[src/rtl/uart_sched_pkg.sv]
// Shared types and constants for the UART transmit scheduler.
package uart_sched_pkg;

    localparam int MAX_REQ = 16;
    localparam logic [3:0] TAG_NIBBLE = 4'hA;

    typedef enum logic [1:0] {
        IDLE = 2'd0,
        TAG  = 2'd1,
        DATA = 2'd2,
        GAP  = 2'd3
    } sched_state_e;

    // Source tag byte: fixed upper nibble, requester index in the lower nibble.
    function automatic logic [7:0] tag_byte(input logic [3:0] idx);
        return {TAG_NIBBLE, idx};
    endfunction

endpackage

[src/rtl/uart_rr_arbiter.sv]
// Combinational rotate-priority arbiter: the search starts one position
// above the pointer and wraps, so the last winner has the lowest priority.
module uart_rr_arbiter
    import uart_sched_pkg::*;
#(
    parameter int NUM_REQ = 4,
    parameter int IDX_W   = $clog2(NUM_REQ)
) (
    input  logic [NUM_REQ-1:0] req_i,
    input  logic [IDX_W-1:0]   ptr_i,
    output logic [NUM_REQ-1:0] gnt_oh_o,
    output logic [IDX_W-1:0]   gnt_idx_o,
    output logic               any_o
);

    logic             found_s;
    int               sum_s;
    logic [IDX_W-1:0] cand_s;

    // Walk the requesters starting at ptr+1 and keep the first asserted one.
    always_comb begin
        gnt_oh_o  = '0;
        gnt_idx_o = '0;
        found_s   = 1'b0;
        sum_s     = 0;
        cand_s    = '0;
        for (int i = 0; i < NUM_REQ; i++) begin
            sum_s = int'(ptr_i) + 1 + i;
            if (sum_s >= NUM_REQ) begin
                sum_s = sum_s - NUM_REQ;
            end else begin
                sum_s = sum_s;
            end
            cand_s = IDX_W'(sum_s);
            if (!found_s && req_i[cand_s]) begin
                found_s          = 1'b1;
                gnt_oh_o[cand_s] = 1'b1;
                gnt_idx_o        = cand_s;
            end else begin
                found_s = found_s;
            end
        end
    end

    assign any_o = |req_i;

endmodule

[src/rtl/uart_tx_scheduler.sv]
// Packet-granular round-robin scheduler sharing one UART TX byte core
// between NUM_REQ byte-stream requesters, with an optional inter-packet gap.
// Optional feature: define UART_SCHED_SRC_TAG_EN to prefix every packet with
// a source tag byte {4'hA, index}.
module uart_tx_scheduler
    import uart_sched_pkg::*;
#(
    parameter int NUM_REQ    = 4,
    parameter int GAP_CYCLES = 0
) (
    input  logic                 clk,
    input  logic                 rst_n,
    input  logic [NUM_REQ-1:0]   req_valid,
    input  logic [NUM_REQ*8-1:0] req_data,
    input  logic [NUM_REQ-1:0]   req_last,
    output logic [NUM_REQ-1:0]   req_ready,
    output logic                 tx_valid,
    output logic [7:0]           tx_data,
    input  logic                 tx_ready,
    output logic [NUM_REQ-1:0]   grant,
    output logic                 busy
);

    localparam int IDX_W = $clog2(NUM_REQ);
    localparam int CNT_W = (GAP_CYCLES > 0) ? $clog2(GAP_CYCLES + 1) : 1;
    localparam logic [CNT_W-1:0] GAP_LOAD = (GAP_CYCLES > 0) ? CNT_W'(GAP_CYCLES - 1) : '0;

    sched_state_e       state_q, state_d;
    logic [NUM_REQ-1:0] grant_q, grant_d;
    logic [IDX_W-1:0]   gidx_q,  gidx_d;
    logic [IDX_W-1:0]   ptr_q,   ptr_d;
    logic [CNT_W-1:0]   cnt_q,   cnt_d;

    logic [NUM_REQ-1:0] win_oh_s;
    logic [IDX_W-1:0]   win_idx_s;
    logic               win_any_s;

    uart_rr_arbiter #(
        .NUM_REQ (NUM_REQ),
        .IDX_W   (IDX_W)
    ) u_arb (
        .req_i     (req_valid),
        .ptr_i     (ptr_q),
        .gnt_oh_o  (win_oh_s),
        .gnt_idx_o (win_idx_s),
        .any_o     (win_any_s)
    );

    // State, ownership, round-robin pointer and gap counter registers.
    always_ff @(posedge clk or negedge rst_n) begin
        if (!rst_n) begin
            state_q <= IDLE;
            grant_q <= '0;
            gidx_q  <= '0;
            ptr_q   <= IDX_W'(NUM_REQ - 1);
            cnt_q   <= '0;
        end else begin
            state_q <= state_d;
            grant_q <= grant_d;
            gidx_q  <= gidx_d;
            ptr_q   <= ptr_d;
            cnt_q   <= cnt_d;
        end
    end

    // Next-state logic plus the combinational byte passthrough to the UART core.
    always_comb begin
        state_d   = state_q;
        grant_d   = grant_q;
        gidx_d    = gidx_q;
        ptr_d     = ptr_q;
        cnt_d     = cnt_q;
        tx_valid  = 1'b0;
        tx_data   = 8'h00;
        req_ready = '0;
        case (state_q)
            IDLE: begin
                if (win_any_s) begin
                    grant_d = win_oh_s;
                    gidx_d  = win_idx_s;
`ifdef UART_SCHED_SRC_TAG_EN
                    state_d = TAG;
`else
                    state_d = DATA;
`endif
                end else begin
                    state_d = IDLE;
                end
            end
`ifdef UART_SCHED_SRC_TAG_EN
            TAG: begin
                tx_valid = 1'b1;
                tx_data  = tag_byte(4'(gidx_q));
                if (tx_ready) begin
                    state_d = DATA;
                end else begin
                    state_d = TAG;
                end
            end
`endif
            DATA: begin
                // The owner keeps the core until its last byte, even while stalled.
                tx_valid          = req_valid[gidx_q];
                tx_data           = req_data[{gidx_q, 3'b000} +: 8];
                req_ready[gidx_q] = tx_ready;
                if (req_valid[gidx_q] && tx_ready && req_last[gidx_q]) begin
                    ptr_d   = gidx_q;
                    grant_d = '0;
                    if (GAP_CYCLES > 0) begin
                        state_d = GAP;
                        cnt_d   = GAP_LOAD;
                    end else begin
                        state_d = IDLE;
                    end
                end else begin
                    state_d = DATA;
                end
            end
            GAP: begin
                if (cnt_q == '0) begin
                    state_d = IDLE;
                end else begin
                    cnt_d = cnt_q - CNT_W'(1);
                end
            end
            default: begin
                state_d = IDLE;
                grant_d = '0;
            end
        endcase
    end

    assign grant = grant_q;
    assign busy  = (state_q != IDLE);

endmodule

[config.mk]
export PLATFORM = ihp-sg13g2
export DESIGN_NAME = uart_tx_scheduler
export DESIGN_NICKNAME = d
export VERILOG_FILES = /design/src/rtl/uart_sched_pkg.sv /design/src/rtl/uart_rr_arbiter.sv /design/src/rtl/uart_tx_scheduler.sv
export SDC_FILE = /design/constraint.sdc
export NUM_CORES = 1
export LEC_CHECK = 0
export ABC_CLOCK_PERIOD_IN_PS = 2100
export BUFFER_PORTS_ARGS = -buffer_cell sg13g2_buf_1
export CAP_MARGIN = 10
export CORE_AREA = 18 18 81 84
export DETAILED_ROUTE_END_ITERATION = 10
export DIE_AREA = 0 0 99 102
export MAX_ROUTING_LAYER = Metal4
export PLACE_DENSITY = 0.76
export SLEW_MARGIN = 20
export SYNTH_ARGS = -nofsm -noshare
export SYNTH_HDL_FRONTEND = slang
export SYNTH_SLANG_ARGS = --single-unit
[constraint.sdc]
create_clock -name clk -period 2.1 [get_ports clk]
set_clock_uncertainty 0.1 [all_clocks]
set_input_delay 0.42 -clock clk [delete_from_list [all_inputs] [get_ports clk]]
set_output_delay 0.42 -clock clk [all_outputs]
set_load 0.05 [all_outputs]
# [Yosys cells after proc, flatten, opt, wreduce, memory -nomap -nowiden]
# Index checks and enable logic that the tools add are counted.
[classes] n_eq_ne=5 addsub=9 mux=48 n_bitwise=5 n_lt_le_gt_ge=14 n_reduce_logical=19 shift=1
[ops] operator="32-bit by 4-bit >= comparator with 1-bit output (second input constant)" n=3
[ops] operator="32-bit by 6-bit variable part select with 8-bit output" n=1
[ops] operator="4-bit two-way mux" n=7
[ops] operator="2-bit two-way mux" n=11
[ops] operator="1-bit two-way mux" n=16
[ops] operator="2-bit by 3-bit < comparator with 1-bit output (second input constant)" n=5
[ops] operator="1-bit binary-select mux with 2-bit select" n=6
[ops] operator="4-bit OR" n=3
[ops] operator="4-bit one-hot mux with 3 select lines" n=1
[ops] operator="1-bit demux with 2-bit select" n=5
[ops] operator="2-bit by 1-bit >= comparator with 1-bit output (second input constant)" n=5
[ops] operator="1-bit logical AND" n=10
[ops] operator="3-bit by 2-bit adder with 4-bit output (second input constant)" n=2
[ops] operator="8-bit two-way mux" n=1
[ops] operator="2-bit by 1-bit subtractor with 2-bit output (second input constant)" n=4
[ops] operator="2-bit one-hot mux with 3 select lines" n=1
[ops] operator="3-bit by 1-bit adder with 4-bit output (second input constant)" n=1
[ops] operator="4-bit AND" n=1
[ops] operator="2-bit equality test (second input constant)" n=2
[ops] operator="2-bit inequality test (second input constant)" n=2
[ops] operator="2-bit AND reduction" n=2
[ops] operator="4-bit OR reduction" n=1
[ops] operator="2-bit by 1-bit adder with 3-bit output (second input constant)" n=1
[ops] operator="3-bit >= comparator (second input constant)" n=1
[ops] operator="other kinds (7)" n=9
[totals] out_inout_bits=18 reg_bits=11

# [Logic depth before layout (Yosys ltp)]
# Gate-level depths: netlist (run 1).
[logic_depth] word_depth=17 mapped_depth=6

# [Cells and area by module]
# A second synthesis (run 1) with hierarchy kept.
[hier_totals] cells_unflattened=111 hier_area_um2=1683.7
[modules_own_cells] module="uart_tx_scheduler" area_each_um2=1400.7 cells_each=81 seq_area_each_um2=440.9 instances=1
[modules_own_cells] module="uart_rr_arbiter" area_each_um2=283.0 cells_each=30 seq_area_each_um2=0.0 instances=1

# [Least setup slack after synthesis (run 1)]
# No wires, ideal clock.
[synth_path] path_type="flip-flop to output port" startpoint="register state_q[1]" endpoint="output port req_ready[2]" n_path_buf=1 stages_incl_launch_ff=4 setup_slack_ps=612 arrival_ps=968 path_cell_list="dfrbpq_1 buf_8 nand3_1 nor2_1"
[synth_between] elab_chain_len=2
[synth_rtl] item="from (decl)" line="uart_tx_scheduler.sv:28" rtl="sched_state_e state_q, state_d;"
[synth_rtl] item="from (signal assigned)" line="uart_tx_scheduler.sv:58" rtl="state_q <= state_d;"
[synth_rtl] item="2-bit equality test" line="uart_tx_scheduler.sv:76" rtl="case (state_q)"
[synth_rtl] item="4-bit two-way mux" line="uart_tx_scheduler.sv:76"
[synth_rtl] item="to (decl)" line="uart_tx_scheduler.sv:16" rtl="output logic [NUM_REQ-1:0] req_ready,"
# Every way passes these cells.

# [Final worst setup path (run 1)]
[layout_path] startpoint="register gidx_q[0]" endpoint="output port tx_data[1]"
[layout_between] elab_chain_len=2
[layout_rtl] item="from (decl)" line="uart_tx_scheduler.sv:30" rtl="logic [IDX_W-1:0] gidx_q, gidx_d;"
[layout_rtl] item="from (signal assigned)" line="uart_tx_scheduler.sv:60" rtl="gidx_q <= gidx_d;"
[layout_rtl] item="32-bit by 6-bit variable part select with 8-bit output" line="uart_tx_scheduler.sv:104" rtl="tx_data = req_data[{gidx_q, 3'b000} +: 8];"
[layout_rtl] item="8-bit two-way mux" line="uart_tx_scheduler.sv:76"
[layout_rtl] item="to (decl)" line="uart_tx_scheduler.sv:18" rtl="output logic [7:0] tx_data,"
# Every way passes these cells.

==> results of run 1 <==
-- synth_stat cells, drive strengths merged --
master	count	area share, %
buf	9	9.3
dfrbpq	9	28
nor4	2	1.4
a21o	5	4.0
or2	1	0.57
and2	12	6.9
nand3b	1	0.80
nor2	8	3.7
a21oi	8	4.9
a221oi	2	1.8
inv	6	2.1
mux4	9	22
nor3	4	2.3
nand2	6	2.8
a22oi	2	1.4
nand2b	4	2.3
nand3	4	2.3
nor2b	1	0.57
o21ai	6	3.4
-- registers in the layout, indices dropped and copies added, names as in the netlist --
name	count
gidx_q	2
grant	4
ptr_q	2
state_q	1
-- layout make-up --
cell class	count	area share, %
clock inverter	1	0.273
multi-input combinational	75	48.3
inverter	6	1.64
timing repair buffer	71	26.3
sequential	9	22.1
clock buffer	3	1.37
-- cells by family after synthesis --
group	count (synthesis)	synth area share (%)
and+or+nand+nor	43	23.5
AOI/OAI and AO/OA	23	15.6
muxes	9	21.7
buffers and inverters	15	11.4
DFF	9	27.9
-- per-layer routing --
layer	vias to the layer above	share of wire (%)	track usage, %
Metal5	-	0	-
Metal4	0	1.3	0
Metal3	13	33	6.35
Metal2	398	66	17.6
Metal1	506	-	-
-- how the worst min path moves through the flow --
| stage | end | slack (ns) | cells past startpoint |
|---|---|---|---|
| floorplan | ptr_q[1] | 0.27 | 3 |
| global placement | ptr_q[0] | 0.18 | 2 |
| detailed placement | ptr_q[0] | 0.18 | 2 |
| CTS | ptr_q[0] | 0.19 | 2 |
| global route | grant[2] | 0.22 | 1 |
| finish | ptr_q[0] | 0.19 | 2 |
-- per-stage QoR --
step                      std cells  power [mW]
after detailed placement        161        1.22
after floorplan                  99        1.09
after global placement          161        1.21
after global routing            165        1.35
final                           165        1.28
after CTS                       165        1.29
-- worst max-delay path, stage by stage, from the launching register on --
cell	delay, ns
dfrbpq_1	0.33
buf_4	0.21
mux4_1	0.23
and2_1	0.08
buf_1	0.18
-- power by group through the flow --
stage	logic (mW)	clock network [mW]	registers, mW
6_report	0.840	0.0623	0.374
5_1_grt	0.893	0.0721	0.382
4_1_cts	0.845	0.0644	0.376
2_1_floorplan	0.680	0	0.411
3_5_place_dp	0.843	0	0.380
3_3_place_gp	0.831	0	0.378
==> results.ini, run 1 <==
[run_status]
status = finished, final reports clean

[setup_path]
cp-start-kind = flip-flop
worstPathRequired_ns = 1.58
worst-setup-path-type = reg -> out
cp-endpoint = tx_data[1]
end_kind = output port
critical_path.max_fanout = 7
cp-startpoint = gidx_q[0]
reg2reg_depth = 6
critPathArrivalTime_ns = 1.18
r2r-start = gidx_q[0]
timing.rr.end = grant[0]
regToRegSetupSlack_ns = 0.64

[synthesis]
ys_types = 24
ys_warn_count = 1
avgSynthCellArea_sq_um = 16.0
synthCells = 99
ys_seq_elements = 9
synth_area_sq_um = 1580
syn_nets = 142
seq_area_frac_synth_pct = 27.9

[routing]
wire_per_inst_um = 24.6
drt-total-wl_mm = 4.06
dr.pass1.iters = 4
ant_nets = 0
metal4WireLength_um = 53
vias_per_cell = 5.56
dr_total_vias = 917
metal3_length_mm = 1.33
drc_errors = 0
drt_iter0_markers = 54
metal2Wirelength_mm = 2.67

[sta]
finalWorstPathRequiredPeriod_ns = 1.70
setup_ws_ns = 0.397
fmax_mhz = 587
rsz0062_at_grt = false
tns_ns = 0
worst_pin_slew_ns = 0.292
timing.hold.ws_ns = 0.186
slew_violations = 0
drv_fanout = 0
finalCritPeriodShare_pct = 81.1
hold_viol_final = 0
setup_violations = 0
max_slew_margin_pct = 88.3

[power]
p_int_mw = 0.695
power.switching_mw = 0.581
power.density_nw_per_um2 = 641
clkPwrFrac_pct = 4.9
p_leak_nw = 134
pwr-share-comb_pct = 65.8
sequentialPowerShare_pct = 29.3
p_sw_share_pct = 45.5
peakVddDrop_mv = 2.39

[cts]
htreeDepth = 1
clkSlewWorstSetupHoldPaths_ns = 0.05
clock_sinks = 9
postCtsSetupBuffers = 0
cts_resized = 0
cts_tree = built
cts_hold_buf = 0
clockBufferDepth = 2
cts_root_buf = buf_2
clk_latency_ns = 0.15
numCtsBuffers = 3

[min_path]
worstHoldStart = ptr_q[0]
worstHoldPathType = reg -> reg

[cells_and_area]
area.sequential_sq_um = 441
fillers = 249
multiInputGateArea_sq_um = 962
areaGrowthSynthToFinish_pct = 25.9
layout.cells.most_common = buf_1
fin_nets = 209
diodes = 0
mostFrequentLayoutCells = buf_1, and2_1, mux4_1, dfrbpq_1, nor2_1
fin_util_pct = 49.7
drive_gt1_share_pct = 3.64
stdcell_area_sq_um = 1990

[floorplanning]
die_w_um = 99
dieArea_sq_um = 10100
taps = 0
dieHeight_um = 102
row_count = 17
coreArea_sq_um = 4010
initial_core_util_pct = 39.5
io_pins = 61

[placed_design]
hpwl_mm = 3.63
placement.io_buffers = 60
dpl_worst_slack_ns = 0.525
place_congestion = 0.594
placed_area_sq_um = 1960

[grt]
grt_usage_pct = 7.86
grt_pass1_vias = 929
grt_max_degree = 9
antenna_found_initial = 0
grt_pass1_wl_mm = 6.33
grt-ovfl-total = 0

[run]
max-cap-violations = 0

No activity file was read; power rests on OpenSTA's default activity.
==> run 2, diff against run 1 <==
--- a/config.mk
+++ b/config.mk
@@ -5,14 +5,15 @@
 export SDC_FILE = /design/constraint.sdc
 export NUM_CORES = 1
 export LEC_CHECK = 0
-export ABC_CLOCK_PERIOD_IN_PS = 2100
+export ABC_AREA = 1
+export ABC_CLOCK_PERIOD_IN_PS = 1600
 export BUFFER_PORTS_ARGS = -buffer_cell sg13g2_buf_1
 export CAP_MARGIN = 10
-export CORE_AREA = 18 18 81 84
+export CORE_MARGIN = 18
+export CORE_UTILIZATION = 42
 export DETAILED_ROUTE_END_ITERATION = 10
-export DIE_AREA = 0 0 99 102
 export MAX_ROUTING_LAYER = Metal4
-export PLACE_DENSITY = 0.76
+export PLACE_DENSITY = 0.75
 export SLEW_MARGIN = 20
 export SYNTH_ARGS = -nofsm -noshare
 export SYNTH_HDL_FRONTEND = slang
==> constraint.sdc (replaced) <==
create_clock -name clk -period 1.6 [get_ports clk]
set_clock_uncertainty 0.1 [all_clocks]
set_input_delay 0.32 -clock clk [delete_from_list [all_inputs] [get_ports clk]]
set_output_delay 0.32 -clock clk [all_outputs]
set_load 0.05 [all_outputs]
==> results.ini, run 2 <==
[synthesis]
ys_warn_count = 1
synth_mux_area_share_pct = 0
synthXorXnorAreaFrac_pct = 0.789
ys.flop_type = dfrbpq_1
synth_area_sq_um = 1840
synth_commonest_cells = nand2_1, a22oi_1, nand3_1
syn_nets = 210
seq_area_frac_synth_pct = 24.0
ys_types = 19
yosysMostFrequentCell = nand2_1
avgSynthCellArea_sq_um = 11.0
yosys.area_share.simple_pct = 43.1
synthCells = 167
synthTopCellsByArea = dfrbpq_1, nand2_1, a22oi_1
yosysTopAreaCell = dfrbpq_1
synth_comb_area_leader = simple AND/OR/NAND/NOR gates
synthDominantCellAreaShare_pct = 24.0
ys_seq_elements = 9
synth_compound_area_share_pct = 21.2

[placed_design]
placement.io_buffers = 60
place_congestion = 0.610
hpwl_mm = 4.00

[floorplanning]
coreArea_sq_um = 4230
taps = 0
dieHeight_um = 102
io_pins = 61
dieArea_sq_um = 10400
row_count = 17
initial_core_util_pct = 43.6
die_w_um = 102

[cts]
cts_hold_buf = 0
clkSlewWorstSetupHoldPaths_ns = 0.06
htreeDepth = 1
clk_latency_ns = 0.15
clockBufferDepth = 2
clock_sinks = 9
cts_tree = built
numCtsBuffers = 3
cts_root_buf = buf_2

[routing]
drt-total-wl_mm = 4.76
drc_errors = 0
dr_total_vias = 1327
wire_per_inst_um = 20.2
vias_per_cell = 5.65
drt_iter0_markers = 57
ant_nets = 0
dr.pass1.iters = 4

[setup_path]
cp_slowest_cell = dfrbpq_1
end_kind = output port
path_common_cell = buf_2
critPathArrivalTime_ns = 1.09
critPathBufInv = 2
worst-setup-path-type = reg -> out
path_delay_family = buffers and inverters
worstPathRequired_ns = 1.18
cp-start-kind = flip-flop
cp_num_cells = 5
slowest_delay_ns = 0.23
critical_path.max_fanout = 8
reg2reg_depth = 10
crit_path_cell_trace = nor2_1 -> buf_2 -> a22oi_1 -> a21oi_1 -> buf_2

[cells_and_area]
fillers = 261
layout.cells.most_common = buf_1
fin_nets = 279
fin_util_pct = 55.1
diodes = 0
mostFrequentLayoutCells = buf_1, nand2_1, a22oi_1
drive_gt1_share_pct = 14.5
areaGrowthSynthToFinish_pct = 26.4
largest_reg_flops = 4

[sta]
drv_fanout = 0
worst_pin_slew_ns = 0.261
rsz0062_at_grt = false
setup_violations = 0
hold_viol_final = 0
max_slew_margin_pct = 89.6
timing.hold.ws_ns = 0.198
slew_violations = 0
finalWorstPathRequiredPeriod_ns = 1.51
finalCritPeriodShare_pct = 94.1
tns_ns = 0
fmax_mhz = 664

[grt]
grt_pass1_vias = 1306
grt_usage_pct = 8.87
antenna_found_initial = 0
grt-ovfl-total = 0
grt_max_degree = 9
grt_pass1_wl_mm = 7.65

[power]
power.density_nw_per_um2 = 900
total_power_mw = 2.10
p_leak_nw = 128
peakVddDrop_mv = 8.48

[run_status]
status = finished, final reports clean

[min_path]
worstHoldPathType = reg -> reg
worst_hold_path.num_cells = 2

[run]
max-cap-violations = 0

==> run 2: what timing repair did <==
action | 4_1_cts | 5_1_grt
setup buffers | 0 | 0
setup endpoints to repair | 2 | 9
cloned | 0 | 0
pin swaps | 0 | 0
gates resized for setup | 2 | 11
==> run 2: metal layers <==
| layer | GRT usage (%) | wire [um] | up-vias |
|---|---|---|---|
| Metal5 | - | 0 | - |
| Metal4 | 0 | 131 | 0 |
| Metal3 | 9.01 | 1860 | 29 |
| Metal2 | 17.6 | 2760 | 591 |
| Metal1 | - | - | 707 |
==> run 2: final timing paths <==
path                       slack, ns       from        end
setup / recovery                0.09  gidx_q[0]   tx_valid
hold / removal                  0.20   grant[3]   grant[3]
setup reg to reg                0.21   ptr_q[0]  gidx_q[1]
hold reg to reg                 0.20   grant[3]   grant[3]
max in group asynchronous       0.87      rst_n   grant[3]
min in group asynchronous       0.23      rst_n   ptr_q[1]
==> run 2: logic make-up after synthesis <==
| group | count (synthesis) |
|---|---|
| AND/OR/NAND/NOR | 96 |
| AO/OA/AOI/OAI | 39 |
| XOR/XNOR | 1 |
| buffers and inverters | 22 |
| flip-flops | 9 |
==> run 2: stage by stage <==
stage               worst slack [ns]  instance area (sq um)  std cells
floorplan                      0.221                   1840        167
global placement               0.166                   2270        231
CTS                          0.00592                   2310        235
global route                0.000266                   2330        235
detailed placement             0.164                   2270        231
finish                        0.0942                   2330        235
==> run 2: worst register-to-register path: stages (launching register included) <==
cell and delay (ns):
dfrbpq_1 0.31, buf_1 0.18, o21ai_1 0.10, nand2_2 0.05, nand2_2 0.06, nor2_2 0.07, buf_1 0.16, nand2_2 0.07
o21ai_1 0.09, nor2_1 0.05, nor2_1 0.05
==> run 2: area by class of cell <==
class / count / area (sq um) / share of cell area, %
Multi-Input combinational cell: 136 / 1200 / 51.7
Inverter: 17 / 112 / 4.83
Sequential cell: 9 / 441 / 18.9
Timing Repair Buffer: 69 / 539 / 23.1
Clock buffer: 3 / 27.2 / 1.17
Clock inverter: 1 / 5.44 / 0.234
==> run 2: where the power goes <==
part           total, mW  switching (mW)  internal, mW
logic               1.51            1.04         0.470
clock network     0.0853          0.0461        0.0391
registers          0.501          0.0786         0.422
==> run 3, diff against run 2 <==
--- a/config.mk
+++ b/config.mk
@@ -5,15 +5,15 @@
 export SDC_FILE = /design/constraint.sdc
 export NUM_CORES = 1
 export LEC_CHECK = 0
-export ABC_AREA = 1
+export ABC_AREA = 0
 export ABC_CLOCK_PERIOD_IN_PS = 1600
 export BUFFER_PORTS_ARGS = -buffer_cell sg13g2_buf_1
 export CAP_MARGIN = 10
-export CORE_MARGIN = 18
-export CORE_UTILIZATION = 42
+export CORE_AREA = 18 18 81 84
 export DETAILED_ROUTE_END_ITERATION = 10
+export DIE_AREA = 0 0 99 102
 export MAX_ROUTING_LAYER = Metal4
-export PLACE_DENSITY = 0.75
+export PLACE_DENSITY = 0.76
 export SLEW_MARGIN = 20
 export SYNTH_ARGS = -nofsm -noshare
 export SYNTH_HDL_FRONTEND = slang
==> results.ini, run 3 (same netlist as run 1, synthesis figures left out) <==
[sta]
fmax_mhz = 668
finalWorstPathRequiredPeriod_ns = 1.50
tns_ns = 0
rsz0062_at_grt = false
hold_viol_final = 0
slew_violations = 0
finalCritPeriodShare_pct = 93.5
setup_ws_ns = 0.104
drv_fanout = 0
max_slew_margin_pct = 89.9
setup_violations = 0
worst_pin_slew_ns = 0.254

[cts]
numCtsBuffers = 3
clockBufferDepth = 2
clk_latency_ns = 0.15
htreeDepth = 1
clock_sinks = 9
clkSlewWorstSetupHoldPaths_ns = 0.05
cts_tree = built
cts_root_buf = buf_2
cts_hold_buf = 0

[routing]
wire_per_inst_um = 25.8
drt_iter0_markers = 56
dr.pass1.iters = 4
ant_nets = 0
dr_total_vias = 975
drc_errors = 0
metal2Wirelength_mm = 2.75
metal4WireLength_um = 145
vias_per_cell = 5.87
drt-total-wl_mm = 4.28
metal3_length_mm = 1.38

[power]
p_sw_share_pct = 43.5
sequentialPowerShare_pct = 27.7
p_int_mw = 1.03
peakVddDrop_mv = 10.1
p_leak_nw = 131
power.density_nw_per_um2 = 873
clkPwrFrac_pct = 4.5
pwr-share-comb_pct = 67.7
power.switching_mw = 0.794

[cells_and_area]
mostFrequentLayoutCells = buf_1, and2_1, mux4_1
layout.cells.most_common = buf_1
largest_reg_flops = 4
fin_util_pct = 52.2
layout.cells.non_filler = 166
drive_gt1_share_pct = 7.23
fin_nets = 210
areaGrowthSynthToFinish_pct = 32.2
diodes = 0

[setup_path]
cp-start-kind = flip-flop
cp_slowest_cell = dfrbpq_2
end_kind = output port
worst-setup-path-type = reg -> out
worstPathRequired_ns = 1.18
critPathArrivalTime_ns = 1.08
critical_path.max_fanout = 8
slowest_delay_ns = 0.28
crit_path_cell_trace = buf_1 -> mux4_1 -> and2_1 -> buf_8

[floorplanning]
dieHeight_um = 102
row_count = 17
io_pins = 61
die_w_um = 99
coreArea_sq_um = 4010
taps = 0
dieArea_sq_um = 10100
initial_core_util_pct = 39.5

[placed_design]
placement.io_buffers = 60
dpl_worst_slack_ns = 0.183
dp.cells = 162
place_congestion = 0.591
hpwl_mm = 3.81

[run_status]
status = finished, final reports clean

[min_path]
worstHoldPathType = reg -> reg

[grt]
grt_pass1_vias = 971
grt-ovfl-total = 0
grt_max_degree = 9
grt_pass1_wl_mm = 6.55
antenna_found_initial = 0
grt_usage_pct = 8.19

[run]
max-cap-violations = 0

-- run 3: cell types whose count changed in the layout (fill, tap and decap cells not counted), sizes merged, moves of 4 or more --
cell / change
a21o: +5
a21oi: -5
a22oi: -19
and2: +12
inv: -11
mux4: +9
nand2: -47
nand3: -15
nor2: -11
nor3: +4
-- run 3: cell type report --
| class | count | area (sq um) |
|---|---|---|
| multi-input combinational | 75 | 962 |
| timing repair buffer | 72 | 622 |
| inverter | 6 | 32.7 |
| clock inverter | 1 | 5.44 |
| sequential | 9 | 443 |
| fill | 242 | 1920 |
| clock buffer | 3 | 27.2 |
-- run 3: final timing paths --
path                                 from  slack [ns]          to  depth (start not counted)
worst max-delay path            gidx_q[0]        0.10  tx_data[1]                          4
worst min-delay path             grant[3]        0.20    grant[3]                          2
worst max register to register  gidx_q[0]        0.28    grant[2]                          6
worst min register to register   grant[3]        0.20    grant[3]                          2
max in group asynchronous           rst_n        0.89  state_q[1]                          2
min in group asynchronous           rst_n        0.29    grant[0]                          1
-- run 3: repair_timing --
item,in CTS,in global routing
setup buffers,0,0
endpoints found under the setup margin,0,5
hold endpoints to repair,0,0
resized for setup,0,1
-- run 3: per-layer routing --
metal | vias up | global-route usage (%) | part of all wire (%)
Metal2 | 445 | 18.5 | 64
Metal3 | 28 | 6.54 | 32
Metal4 | 0 | 0 | 3.4
Metal1 | 502 | - | -
Metal5 | - | - | 0
-- run 3: worst max-delay path: cells and delay by family, from the launching register on --
family                 cells  cell delay, ns
DFF                        1            0.28
buffers and inverters      2            0.28
muxes                      1            0.27
and+or+nand+nor            1            0.10
-- run 3: power groups by stage --
stage	combinational [mW]	sequential (mW)	clock, mW
2_1_floorplan	0.893	0.539	0
3_3_place_gp	1.22	0.505	0
3_5_place_dp	1.24	0.509	0
4_1_cts	1.24	0.505	0.0846
5_1_grt	1.31	0.519	0.0942
6_report	1.24	0.506	0.0828
-- run 3: stage by stage --
step / instance area [sq um] / hold WS [ns] / total power [mW]
after floorplan: 1580 / 0.271 / 1.43
after global routing: 2090 / 0.223 / 1.92
final: 2090 / 0.204 / 1.83
after CTS: 2090 / 0.205 / 1.83
after detailed placement: 2060 / 0.191 / 1.75
after global placement: 2060 / 0.193 / 1.72
